===== src/rtl/add_arb_pkg.sv =====
// Shared defaults and helpers for the add_arb shared-adder arbiter.
package add_arb_pkg;

  localparam int DEF_NUM_REQ = 4;
  localparam int DEF_DATA_W  = 8;

  // Bits needed to index n items, never less than one.
  function automatic int clog2_min1(input int n);
    int w;
    w = 1;
    while ((1 << w) < n) w++;
    return w;
  endfunction

endpackage


===== src/rtl/add_arb_rr_arbiter.sv =====
// Combinational round-robin arbiter: rotate requests so the search starts at ptr+1,
// isolate the lowest set bit, then rotate the one-hot grant back into place.
module rr_arbiter
  import add_arb_pkg::*;
#(
  parameter int N = DEF_NUM_REQ,
  parameter int W = clog2_min1(N)
) (
  input  logic [N-1:0] req,
  input  logic [W-1:0] ptr,
  output logic [N-1:0] gnt
);

  logic [W-1:0] start;
  logic [N-1:0] rot_req;
  logic [N-1:0] rot_gnt;

  always_comb begin
    start   = (ptr == W'(N - 1)) ? '0 : ptr + W'(1);
    rot_req = N'({req, req} >> start);
    // Two's-complement trick keeps only the lowest set request bit.
    rot_gnt = rot_req & (~rot_req + N'(1));
    gnt     = N'(({rot_gnt, rot_gnt} << start) >> N);
  end

endmodule


===== src/rtl/add_arb.sv =====
// One registered adder shared by NUM_REQ requesters under round-robin arbitration.
// Optional build macro ADD_ARB_CARRY_EN adds a registered rsp_carry output.
module add_arb
  import add_arb_pkg::*;
#(
  parameter int NUM_REQ = DEF_NUM_REQ,
  parameter int ID_W    = 2,
  parameter int DATA_W  = DEF_DATA_W
) (
  input  logic                      clk,
  input  logic                      rst,
  input  logic [NUM_REQ-1:0]        req_valid,
  output logic [NUM_REQ-1:0]        req_ready,
  input  logic [NUM_REQ*DATA_W-1:0] req_a,
  input  logic [NUM_REQ*DATA_W-1:0] req_b,
  output logic                      rsp_valid,
  input  logic                      rsp_ready,
  output logic [DATA_W-1:0]         rsp_sum,
  output logic [ID_W-1:0]           rsp_id
`ifdef ADD_ARB_CARRY_EN
  ,
  output logic                      rsp_carry
`endif
);

  localparam int PTR_W = clog2_min1(NUM_REQ);

  if (NUM_REQ < 2 || NUM_REQ > 8) begin : g_bad_num_req
    $error("add_arb: NUM_REQ must be within 2..8");
  end
  if (ID_W < clog2_min1(NUM_REQ)) begin : g_bad_id_w
    $error("add_arb: ID_W too narrow for NUM_REQ");
  end

  logic [PTR_W-1:0]   ptr;
  logic [NUM_REQ-1:0] gnt;
  logic [PTR_W-1:0]   win_idx;
  logic [DATA_W-1:0]  a_sel;
  logic [DATA_W-1:0]  b_sel;
  logic               cap;
  logic               accept;
`ifdef ADD_ARB_CARRY_EN
  logic [DATA_W:0]    sum_next;
`else
  logic [DATA_W-1:0]  sum_next;
`endif

  rr_arbiter #(
    .N (NUM_REQ),
    .W (PTR_W)
  ) u_arb (
    .req (req_valid),
    .ptr (ptr),
    .gnt (gnt)
  );

  // The result slot can take a new sum when empty or draining this cycle.
  always_comb begin
    cap       = !rsp_valid || rsp_ready;
    req_ready = cap ? gnt : '0;
    accept    = |req_ready;
    win_idx   = '0;
    for (int i = 0; i < NUM_REQ; i++) begin
      if (gnt[i]) win_idx = PTR_W'(i);
    end
    a_sel = req_a[win_idx*DATA_W +: DATA_W];
    b_sel = req_b[win_idx*DATA_W +: DATA_W];
`ifdef ADD_ARB_CARRY_EN
    sum_next = {1'b0, a_sel} + {1'b0, b_sel};
`else
    sum_next = a_sel + b_sel;
`endif
  end

  always_ff @(posedge clk or posedge rst) begin
    if (rst) begin
      rsp_valid <= 1'b0;
      rsp_sum   <= '0;
      rsp_id    <= '0;
      ptr       <= PTR_W'(NUM_REQ - 1);
`ifdef ADD_ARB_CARRY_EN
      rsp_carry <= 1'b0;
`endif
    end else if (accept) begin
      rsp_valid <= 1'b1;
      rsp_sum   <= sum_next[DATA_W-1:0];
      rsp_id    <= ID_W'(win_idx);
      ptr       <= win_idx;
`ifdef ADD_ARB_CARRY_EN
      rsp_carry <= sum_next[DATA_W];
`endif
    end else if (rsp_ready) begin
      rsp_valid <= 1'b0;
    end
  end

endmodule

===== config.mk =====
export PLATFORM = asap7
export DESIGN_NAME = add_arb
export DESIGN_NICKNAME = d
export VERILOG_FILES = /design/src/rtl/add_arb_pkg.sv /design/src/rtl/add_arb_rr_arbiter.sv /design/src/rtl/add_arb.sv
export SDC_FILE = /design/constraint.sdc
export NUM_CORES = 1
export LEC_CHECK = 0
export BUFFER_PORTS_ARGS = -buffer_cell BUFx2_ASAP7_75t_R
export CORE_AREA = 1 1 7.1 9.7
export CORNER = TC
export DETAILED_ROUTE_END_ITERATION = 10
export DIE_AREA = 0 0 8.1 10.7
export PLACE_DENSITY = 0.84
export SYNTH_ARGS = -nofsm -noshare
export SYNTH_HDL_FRONTEND = slang
export SYNTH_HIERARCHICAL = 1
export SYNTH_MINIMUM_KEEP_SIZE = 0
export SYNTH_SLANG_ARGS = --single-unit

===== constraint.sdc =====
# times in ps, capacitances in fF
create_clock -name clk -period 576 [get_ports clk]
set_input_delay 28.8 -clock clk [delete_from_list [all_inputs] [get_ports clk]]
set_output_delay 28.8 -clock clk [all_outputs]
set_load 0.5 [all_outputs]

* Yosys cells after proc, flatten, opt, wreduce, memory -nomap -nowiden
Cells that the tools add are included.
** Word-level totals
- Input port bits :: 71
- Logic and storage cells :: 25
- Bits in registers :: 13
** Cells by class
- Shifts and indexed selects :: 4
- Add/sub/neg operators :: 3
- Bitwise operators :: 2
- Reduce and logical (&&, ||, !) cells :: 4
- Muxes and demuxes :: 7
- Eq/ne operators :: 1
** Operators with widths (number)
- 32-bit by 6-bit indexed part select with 8-bit output :: 2
- 8-bit adder :: 1
- 8-bit by 2-bit left shift with 8-bit output :: 1
- 8-bit by 2-bit >> shifter with 4-bit output :: 1
- 2-bit two-way mux :: 3
- 4-bit by 1-bit adder with 4-bit output, second input constant :: 1
- 4-bit bitwise AND :: 1
- 4-bit two-way mux :: 1
- 4-bit inverter :: 1
- 4-bit OR reduction :: 1
- 1-bit two-way mux :: 3
- 2-bit by 1-bit adder with 2-bit output, second input constant :: 1
- 2-bit == test, second input constant :: 1
- 2-bit nonzero test :: 1
- 1-bit zero test :: 1
- 1-bit logical OR :: 1

* Longest topological paths before layout
Gate-level depths: netlist (run 1).
- Depth after elaboration :: 12
- Gate-level depth with buffers :: 16

* By module
Netlist (run 1), hierarchy kept.
** Modules (own cells, without submodules)
- add_arb :: area each 23.182 um^2, seq. area each 4.928 um^2, cells an instance 191, instances 1
- rr_arbiter :: area each 2.012 um^2, seq. area each 0.000 um^2, cells an instance 21, instances 1

* Worst setup path before layout (run 1)
OpenSTA, ideal clock, no wires.
- Path type :: register to register
- From :: reg ptr[0]
- To :: reg rsp_sum[4]
- Setup time :: 19.2 ps
- Data required time :: 556.8 ps
- Setup slack :: 115.9 ps
- Data arrival time :: 440.9 ps
- Clock period less this slack :: 460.1 ps
- Cell stages (with the launch flop) :: 16
- Path buffers :: 1
- Cell sequence :: DFFASRHQNx1 -> INVx1 -> INVx1 -> OAI22x1 -> AO32x1 -> INVx3 -> AND2x4 -> BUFx6f -> AO222x2 -> AND2x2 -> FAx1 -> INVx1 -> MAJx2 -> MAJx2 -> XOR2x2 -> AO21x1
** Between the ends
- Elaborated cells on any way between the ends :: 16
- Classes of those cells :: add/sub: 3; eq/ne: 1; shift: 4; mux: 5; bitwise: 2; reduce/logical: 1
** RTL lines
- from (decl) :: RTL line add_arb.sv:35 : logic [PTR_W-1:0] ptr;
- from (signal assigned) :: RTL line add_arb.sv:80 : ptr <= PTR_W'(NUM_REQ - 1);
- from (signal assigned) :: RTL line add_arb.sv:88 : ptr <= win_idx;
- 2-bit by 1-bit adder with 2-bit output or 2-bit == test (tied branches) :: RTL line add_arb_rr_arbiter.sv:19 : start = (ptr == W'(N - 1)) ? '0 : ptr + W'(1);
- 2-bit two-way mux * :: RTL line add_arb_rr_arbiter.sv:19
- 8-bit by 2-bit >> shifter with 4-bit output :: RTL line add_arb_rr_arbiter.sv:20 : rot_req = N'({req, req} >> start);
- 4-bit inverter :: RTL line add_arb_rr_arbiter.sv:22 : rot_gnt = rot_req & (~rot_req + N'(1));
- 4-bit by 1-bit adder with 4-bit output :: RTL line add_arb_rr_arbiter.sv:22
- 4-bit bitwise AND :: RTL line add_arb_rr_arbiter.sv:22
- 8-bit by 2-bit left shift with 8-bit output * :: RTL line add_arb_rr_arbiter.sv:23 : gnt = N'(({rot_gnt, rot_gnt} << start) >> N);
- via gnt[3] :: RTL line add_arb.sv:36 : logic [NUM_REQ-1:0] gnt;
- 2-bit two-way mux :: RTL line add_arb.sv:64 : if (gnt[i]) win_idx = PTR_W'(i);
- 32-bit by 6-bit indexed part select with 8-bit output, on equally long branches :: RTL line add_arb.sv:66, add_arb.sv:67
- 8-bit adder :: RTL line add_arb.sv:71 : sum_next = a_sel + b_sel;
- to (signal assigned) :: RTL line add_arb.sv:86 : rsp_sum <= sum_next[DATA_W-1:0];
- to (decl) :: RTL line add_arb.sv:18 : output logic [DATA_W-1:0] rsp_sum,
The timed path passes the listed nets; every way through them passes the cells marked *.
A chain may end at the register's enable or synchronous reset.

* Worst setup path in the final report (run 1)
- From :: reg ptr[1]
- To :: reg rsp_sum[4]
The elaborated chain is that of the path after synthesis.

==> results of run 1 <==
[worst max-delay path, stage by stage, from the launching register on]
cell and delay (ps):
DFFASRHQNx1 68, INVx1 44, AO21x1 27, AO32x1 73, NOR2x2 50, OA211x2 53
AO221x1 46, FAx1 31, INVx1 18, MAJx2 32, MAJx2 29, XOR2x2 32
AO21x1 18
[cell usage after synthesis (all sizes together)]
library cell  count
AND3              4
BUF              11
FA                1
OR2               9
AO32              1
AOI21             5
NAND2            16
XNOR2             6
AO221            10
OAI21             2
NAND3             2
AO22              3
NOR2              7
OA211            12
OA22              2
AOI221            1
AO222             4
INV              37
TIEHI             1
DFFASRHQN        13
OA31              1
OAI22             3
OR3               4
OA21              7
NOR3              2
AO21             17
AND5              1
OA222             5
AOI211            2
XOR2              4
AND2             17
MAJ               2
[routing by layer]
layer | wire length [microns] | track usage (%)
M2 | 174 | 14.9
M3 | 306 | 19.4
M4 | 67 | 3.56
M5 | 51 | 4.83
M6 | 0 | 0
M7 | 0 | 0
[worst min path at each step]
stage	to	slack (ps)	cells after the start
final	rsp_sum[1]	6	2
after global routing	rsp_sum[1]	8	2
after CTS	rsp_sum[1]	8	2
after detailed placement	ptr[0]	58	1
after global placement	ptr[1]	57	1
after floorplan	rsp_id[0]	36	1
[metrics by stage]
stage	setup WS (ps)	total power, mW	hold slack (ps)
after CTS	37.3	0.393	7.50
after floorplan	116	0.340	35.6
after detailed placement	44.7	0.372	58.2
after global routing	17.0	0.408	8.47
final	33.7	0.393	6.48
after global placement	57.0	0.367	57.3
[cells by family (layout without fill, tap and decap cells)]
kind of cell / count (synthesis) / in the layout / synth area share [%]
XOR/XNOR: 10 / 10 / 6.42
AND/OR/NAND/NOR: 62 / 62 / 23.3
adder cells (fa/ha/maj): 3 / 3 / 1.85
buffers and inverters: 48 / 127 / 11.1
other: 1 / 13 / 0.174
AO/OA/AOI/OAI: 75 / 75 / 37.6
flip-flops: 13 / 13 / 19.6
[sequential cells by signal (all words and copies together), names as in the netlist]
name	cells
rsp_valid	1
rsp_id	2
rsp_sum	8
ptr	2
[layout make-up]
type / instances / area (sq um)
Multi-Input combinational cell: 150 / 17.4
Inverter: 37 / 1.68
Tie cell: 13 / 0.569
Clock buffer: 4 / 0.423
Fill cell: 316 / 17.5
Tap cell: 62 / 1.81
Timing Repair Buffer: 86 / 6.28
Sequential cell: 13 / 4.93
[power by group through the flow]
stage               combinational, mW  sequential (mW)  clock [mW]
floorplan                       0.280           0.0592           0
global placement                0.307           0.0604           0
detailed placement              0.311           0.0606           0
CTS                             0.311           0.0596      0.0222
global route                    0.325           0.0606      0.0228
finish                          0.312           0.0594      0.0219
==> flow_summary.yaml, run 1 <==
route:
  dr.pass1.iters: 4
  routedWlPerCell_microns: 1.64
  num_vias: 2271
  first_iter_violations: 89
  wl_microns: 600
  via_per_inst: 6.22
  final_antenna_net_count: 0
  drc: 0
die:
  die_x_microns: 8.10
  rows: 31
  die_area_sq_um: 86.7
  die_h_microns: 10.7
  ioPinCount: 86
  initial_utilization_pct: 49.8
  fp.coreArea_sq_um: 50.6
finish:
  nNetsFinal: 376
  final_cell_area_sq_um: 33.1
  final_common_cell: "BUFx2"
  mostFrequentLayoutCells: "BUFx2 (88), INVx1 (34), AO21x1 (17)"
  instances_no_fill: 365
  final_core_util_pct: 65.4
  diodes: 0
  drive_gt1_share_pct: 54.1
  area_delta_synth_final_pct: 31.5
timing:
  rsz0062_at_grt: "false"
  min_period_ps: 542
  setup_tns_ps: 0
  hold_violations: 0
  setup-violations-final: 0
  period_share_pct: 94.2
  tightest_slew_ps: 151
  fmax_mhz: 1840
  slew_headroom_pct: 52.9
  fin_skew_ps: 4.42
  finalMaxSlewViolations: 0
synth:
  syn-cell-area_sq_um: 25.2
  avgSynthCellArea_sq_um: 0.119
  yosysWarnings: 33
  ys_seq_elements: 13
  synth.largest_area_cell: "DFFASRHQNx1"
  netlist_top_cells_area: "DFFASRHQNx1 (20%), AO21x1 (5.9%), INVx1 (5.9%)"
  synth.top_cell.area_share_pct: 19.6
  synth_cell_types: 41
  netlist_instances: 212
  yosysSeqAreaShare_pct: 19.6
outcome:
  status: "complete, no violations"
critical_path:
  reg2reg_depth: 12
  criticalPathCategory: "register to register"
  critical_path.endpoint: "rsp_sum[4]"
  r2r-end: "rsp_sum[4]"
  crit_path_end_kind: "register"
  crit_path_start: "ptr[1]"
  r2r_setup_slack_ps: 34
  path_max_fanout: 15
  cp.arrival_ps: 567
  start_kind: "register"
  crit_required_ps: 601
  rr_startpoint: "ptr[1]"
global_route:
  grt_pass1_wl_microns: 975
  grt_pass1_vias: 2320
  grt_use_total_pct: 8.74
  overflow: 0
  grt_max_degree: 23
pwr:
  p_leak_nw: 23.0
  p_sw_share_pct: 42.8
  p_int_uw: 225
  clkPwrFrac_pct: 5.6
  sequentialPowerShare_pct: 15.1
  power.density_nw_per_um2: 11900
  switchingPower_uw: 168
  p_comb_share_pct: 79.3
  irDropWorstVdd_v: 0.00269
clocking:
  cts_sinks: 13
  clk_path_buf_depth: 2
  hold_buffers: 0
  cts_setup_buffers: 0
  clock_latency_ps: 43
  root_buffer: "BUFx2"
  cts-resized-gates: 0
  h-tree-depth: 1
  cts_tree: "done"
  cts-buffers-inserted: 3
  path_clk_slew_ps: 28
place:
  routabilityCongestion: 0.541
  placed_cell_area_sq_um: 32.7
  dp_cells: 361
  hpwlAfterDp_microns: 528
  port-buffer-count: 85
run:
  maxCapViolations: 0
hold_path:
  holdCritPathClass: "primary input to asynchronous set/reset pin"
No activity file was read; power rests on OpenSTA's default activity.
==> run 2: changes to the inputs <==
--- a/config.mk
+++ b/config.mk
@@ -6,10 +6,12 @@
 export NUM_CORES = 1
 export LEC_CHECK = 0
 export BUFFER_PORTS_ARGS = -buffer_cell BUFx2_ASAP7_75t_R
-export CORE_AREA = 1 1 7.1 9.7
+export CELL_PAD_IN_SITES_DETAIL_PLACEMENT = 0
+export CELL_PAD_IN_SITES_GLOBAL_PLACEMENT = 1
+export CORE_AREA = 1 1 8.1 11.1
 export CORNER = TC
 export DETAILED_ROUTE_END_ITERATION = 10
-export DIE_AREA = 0 0 8.1 10.7
+export DIE_AREA = 0 0 9.1 12.1
 export PLACE_DENSITY = 0.84
 export SYNTH_ARGS = -nofsm -noshare
 export SYNTH_HDL_FRONTEND = slang
==> flow_summary.yaml, run 2 (synthesis gave the netlist of run 1 again) <==
outcome:
  status: "complete, no violations"
die:
  die_area_sq_um: 110
  die_h_microns: 12.1
  rows: 37
  ioPinCount: 86
  fp.coreArea_sq_um: 70.7
  initial_utilization_pct: 35.7
  die_x_microns: 9.10
pwr:
  irDropWorstVdd_v: 0.00218
  p_leak_nw: 22.9
  power.density_nw_per_um2: 11600
route:
  routedWlPerCell_microns: 1.58
  dr.pass1.iters: 4
  drc: 0
  final_antenna_net_count: 0
  wl_microns: 597
  num_vias: 2280
  via_per_inst: 6.03
  first_iter_violations: 66
timing:
  setup-violations-final: 0
  fmax_mhz: 1950
  period_share_pct: 89.1
  min_period_ps: 513
  fin_skew_ps: 2.83
  hold_violations: 0
  tightest_slew_ps: 153
  finalMaxSlewViolations: 0
  slew_headroom_pct: 52.3
  rsz0062_at_grt: "false"
  setup_tns_ps: 0
finish:
  nNetsFinal: 377
  fill_cells: 440
  drive_gt1_share_pct: 54.3
  final_core_util_pct: 47.3
  mostFrequentLayoutCells: "BUFx2 (89), INVx1 (34), AO21x1 (17)"
  largest_reg_flops: 8
  top_regs: "rsp_sum x8, ptr x2, rsp_id x2"
  regMostFlops: "rsp_sum"
  area_delta_synth_final_pct: 32.7
  final_common_cell: "BUFx2"
  diodes: 0
critical_path:
  crit_required_ps: 602
  start_kind: "register"
  cp.arrival_ps: 539
  criticalPathCategory: "register to register"
  worst_path_largest_cell_delay_ps: 67
  crit_path_end_kind: "register"
  path_cells: "INVx1, NAND2x1, AO21x1, AOI21x1, INVx1, AO21x1, AO222x2, AND2x2, FAx1, INVx1, MAJx2, MAJx2, XOR2x2, AO21x1"
  reg2reg_depth: 14
  path_max_fanout: 13
  slowest_stage: "DFFASRHQNx1"
run:
  maxCapViolations: 0
clocking:
  cts_sinks: 13
  cts-buffers-inserted: 3
  root_buffer: "BUFx2"
  clock_latency_ps: 42
  cts-resized-gates: 0
  cts_setup_buffers: 0
  clk_path_buf_depth: 2
  path_clk_slew_ps: 25
  cts_tree: "done"
  hold_buffers: 0
  h-tree-depth: 1
global_route:
  grt_max_degree: 18
  overflow: 0
  grt_pass1_vias: 2334
  grt_use_total_pct: 6.86
  grt_pass1_wl_microns: 988
place:
  routabilityCongestion: 0.522
  port-buffer-count: 85
  hpwlAfterDp_microns: 525
hold_path:
  holdCritPathClass: "primary input to asynchronous set/reset pin"
==> run 2: layout make-up <==
type	count	area, sq um	area share, %
repair buffers	87	6.37	19.1
tie cells	13	0.569	1.70
multi-input cells	150	17.4	52.2
flip-flops and latches	13	4.93	14.7
inverters	37	1.68	5.02
clock buffers	4	0.292	0.872
well taps	74	2.16	6.45
==> run 2: critical path: cells and delay by family, from the launching register on <==
| kind | cells | cell delay (ps) |
|---|---|---|
| compound gates | 5 | 159 |
| simple gates | 2 | 41 |
| buf+inv | 3 | 114 |
| flops | 1 | 67 |
| fa+ha+maj | 3 | 81 |
| xor+xnor | 1 | 32 |
==> run 2: report_power, final <==
group	internal, mW	switching (mW)
Combinational	0.163	0.149
Clock	0.00706	0.00900
Sequential	0.0498	0.00963
==> run 2: final timing paths <==
kind	startpoint	end	slack, ps
hold reg to reg	ptr[1]	ptr[1]	57
hold / removal	rst	rsp_valid	6
setup / recovery	ptr[1]	rsp_sum[4]	63
setup reg to reg	ptr[1]	rsp_sum[4]	63
min in group clk	rsp_ready	rsp_id[1]	27
max in group asynchronous	rst	ptr[0]	513
==> run 2: per-layer routing <==
metal	wire [microns]	GRT usage, %	part of all wire [%]	vias to the layer above
M7	0	0	0	-
M6	0	0	0	0
M5	38	3.12	6.4	0
M4	68	3.19	11	44
M3	297	14.4	50	148
M2	193	12.7	32	1168
M1	-	-	-	920
==> run 2: per-stage QoR <==
step                power (mW)  instance area (sq um)  hold WS [ps]  std cells  setup WS (ps)
finish                   0.387                   33.4          6.06        378           62.7
global route             0.405                   33.4          10.0        378           42.8
CTS                      0.390                   33.4          9.70        378           62.4
detailed placement       0.374                   33.1          57.6        374           66.9
global placement         0.372                   33.1          57.6        374           78.1
floorplan                0.340                   25.7          35.6        224            116
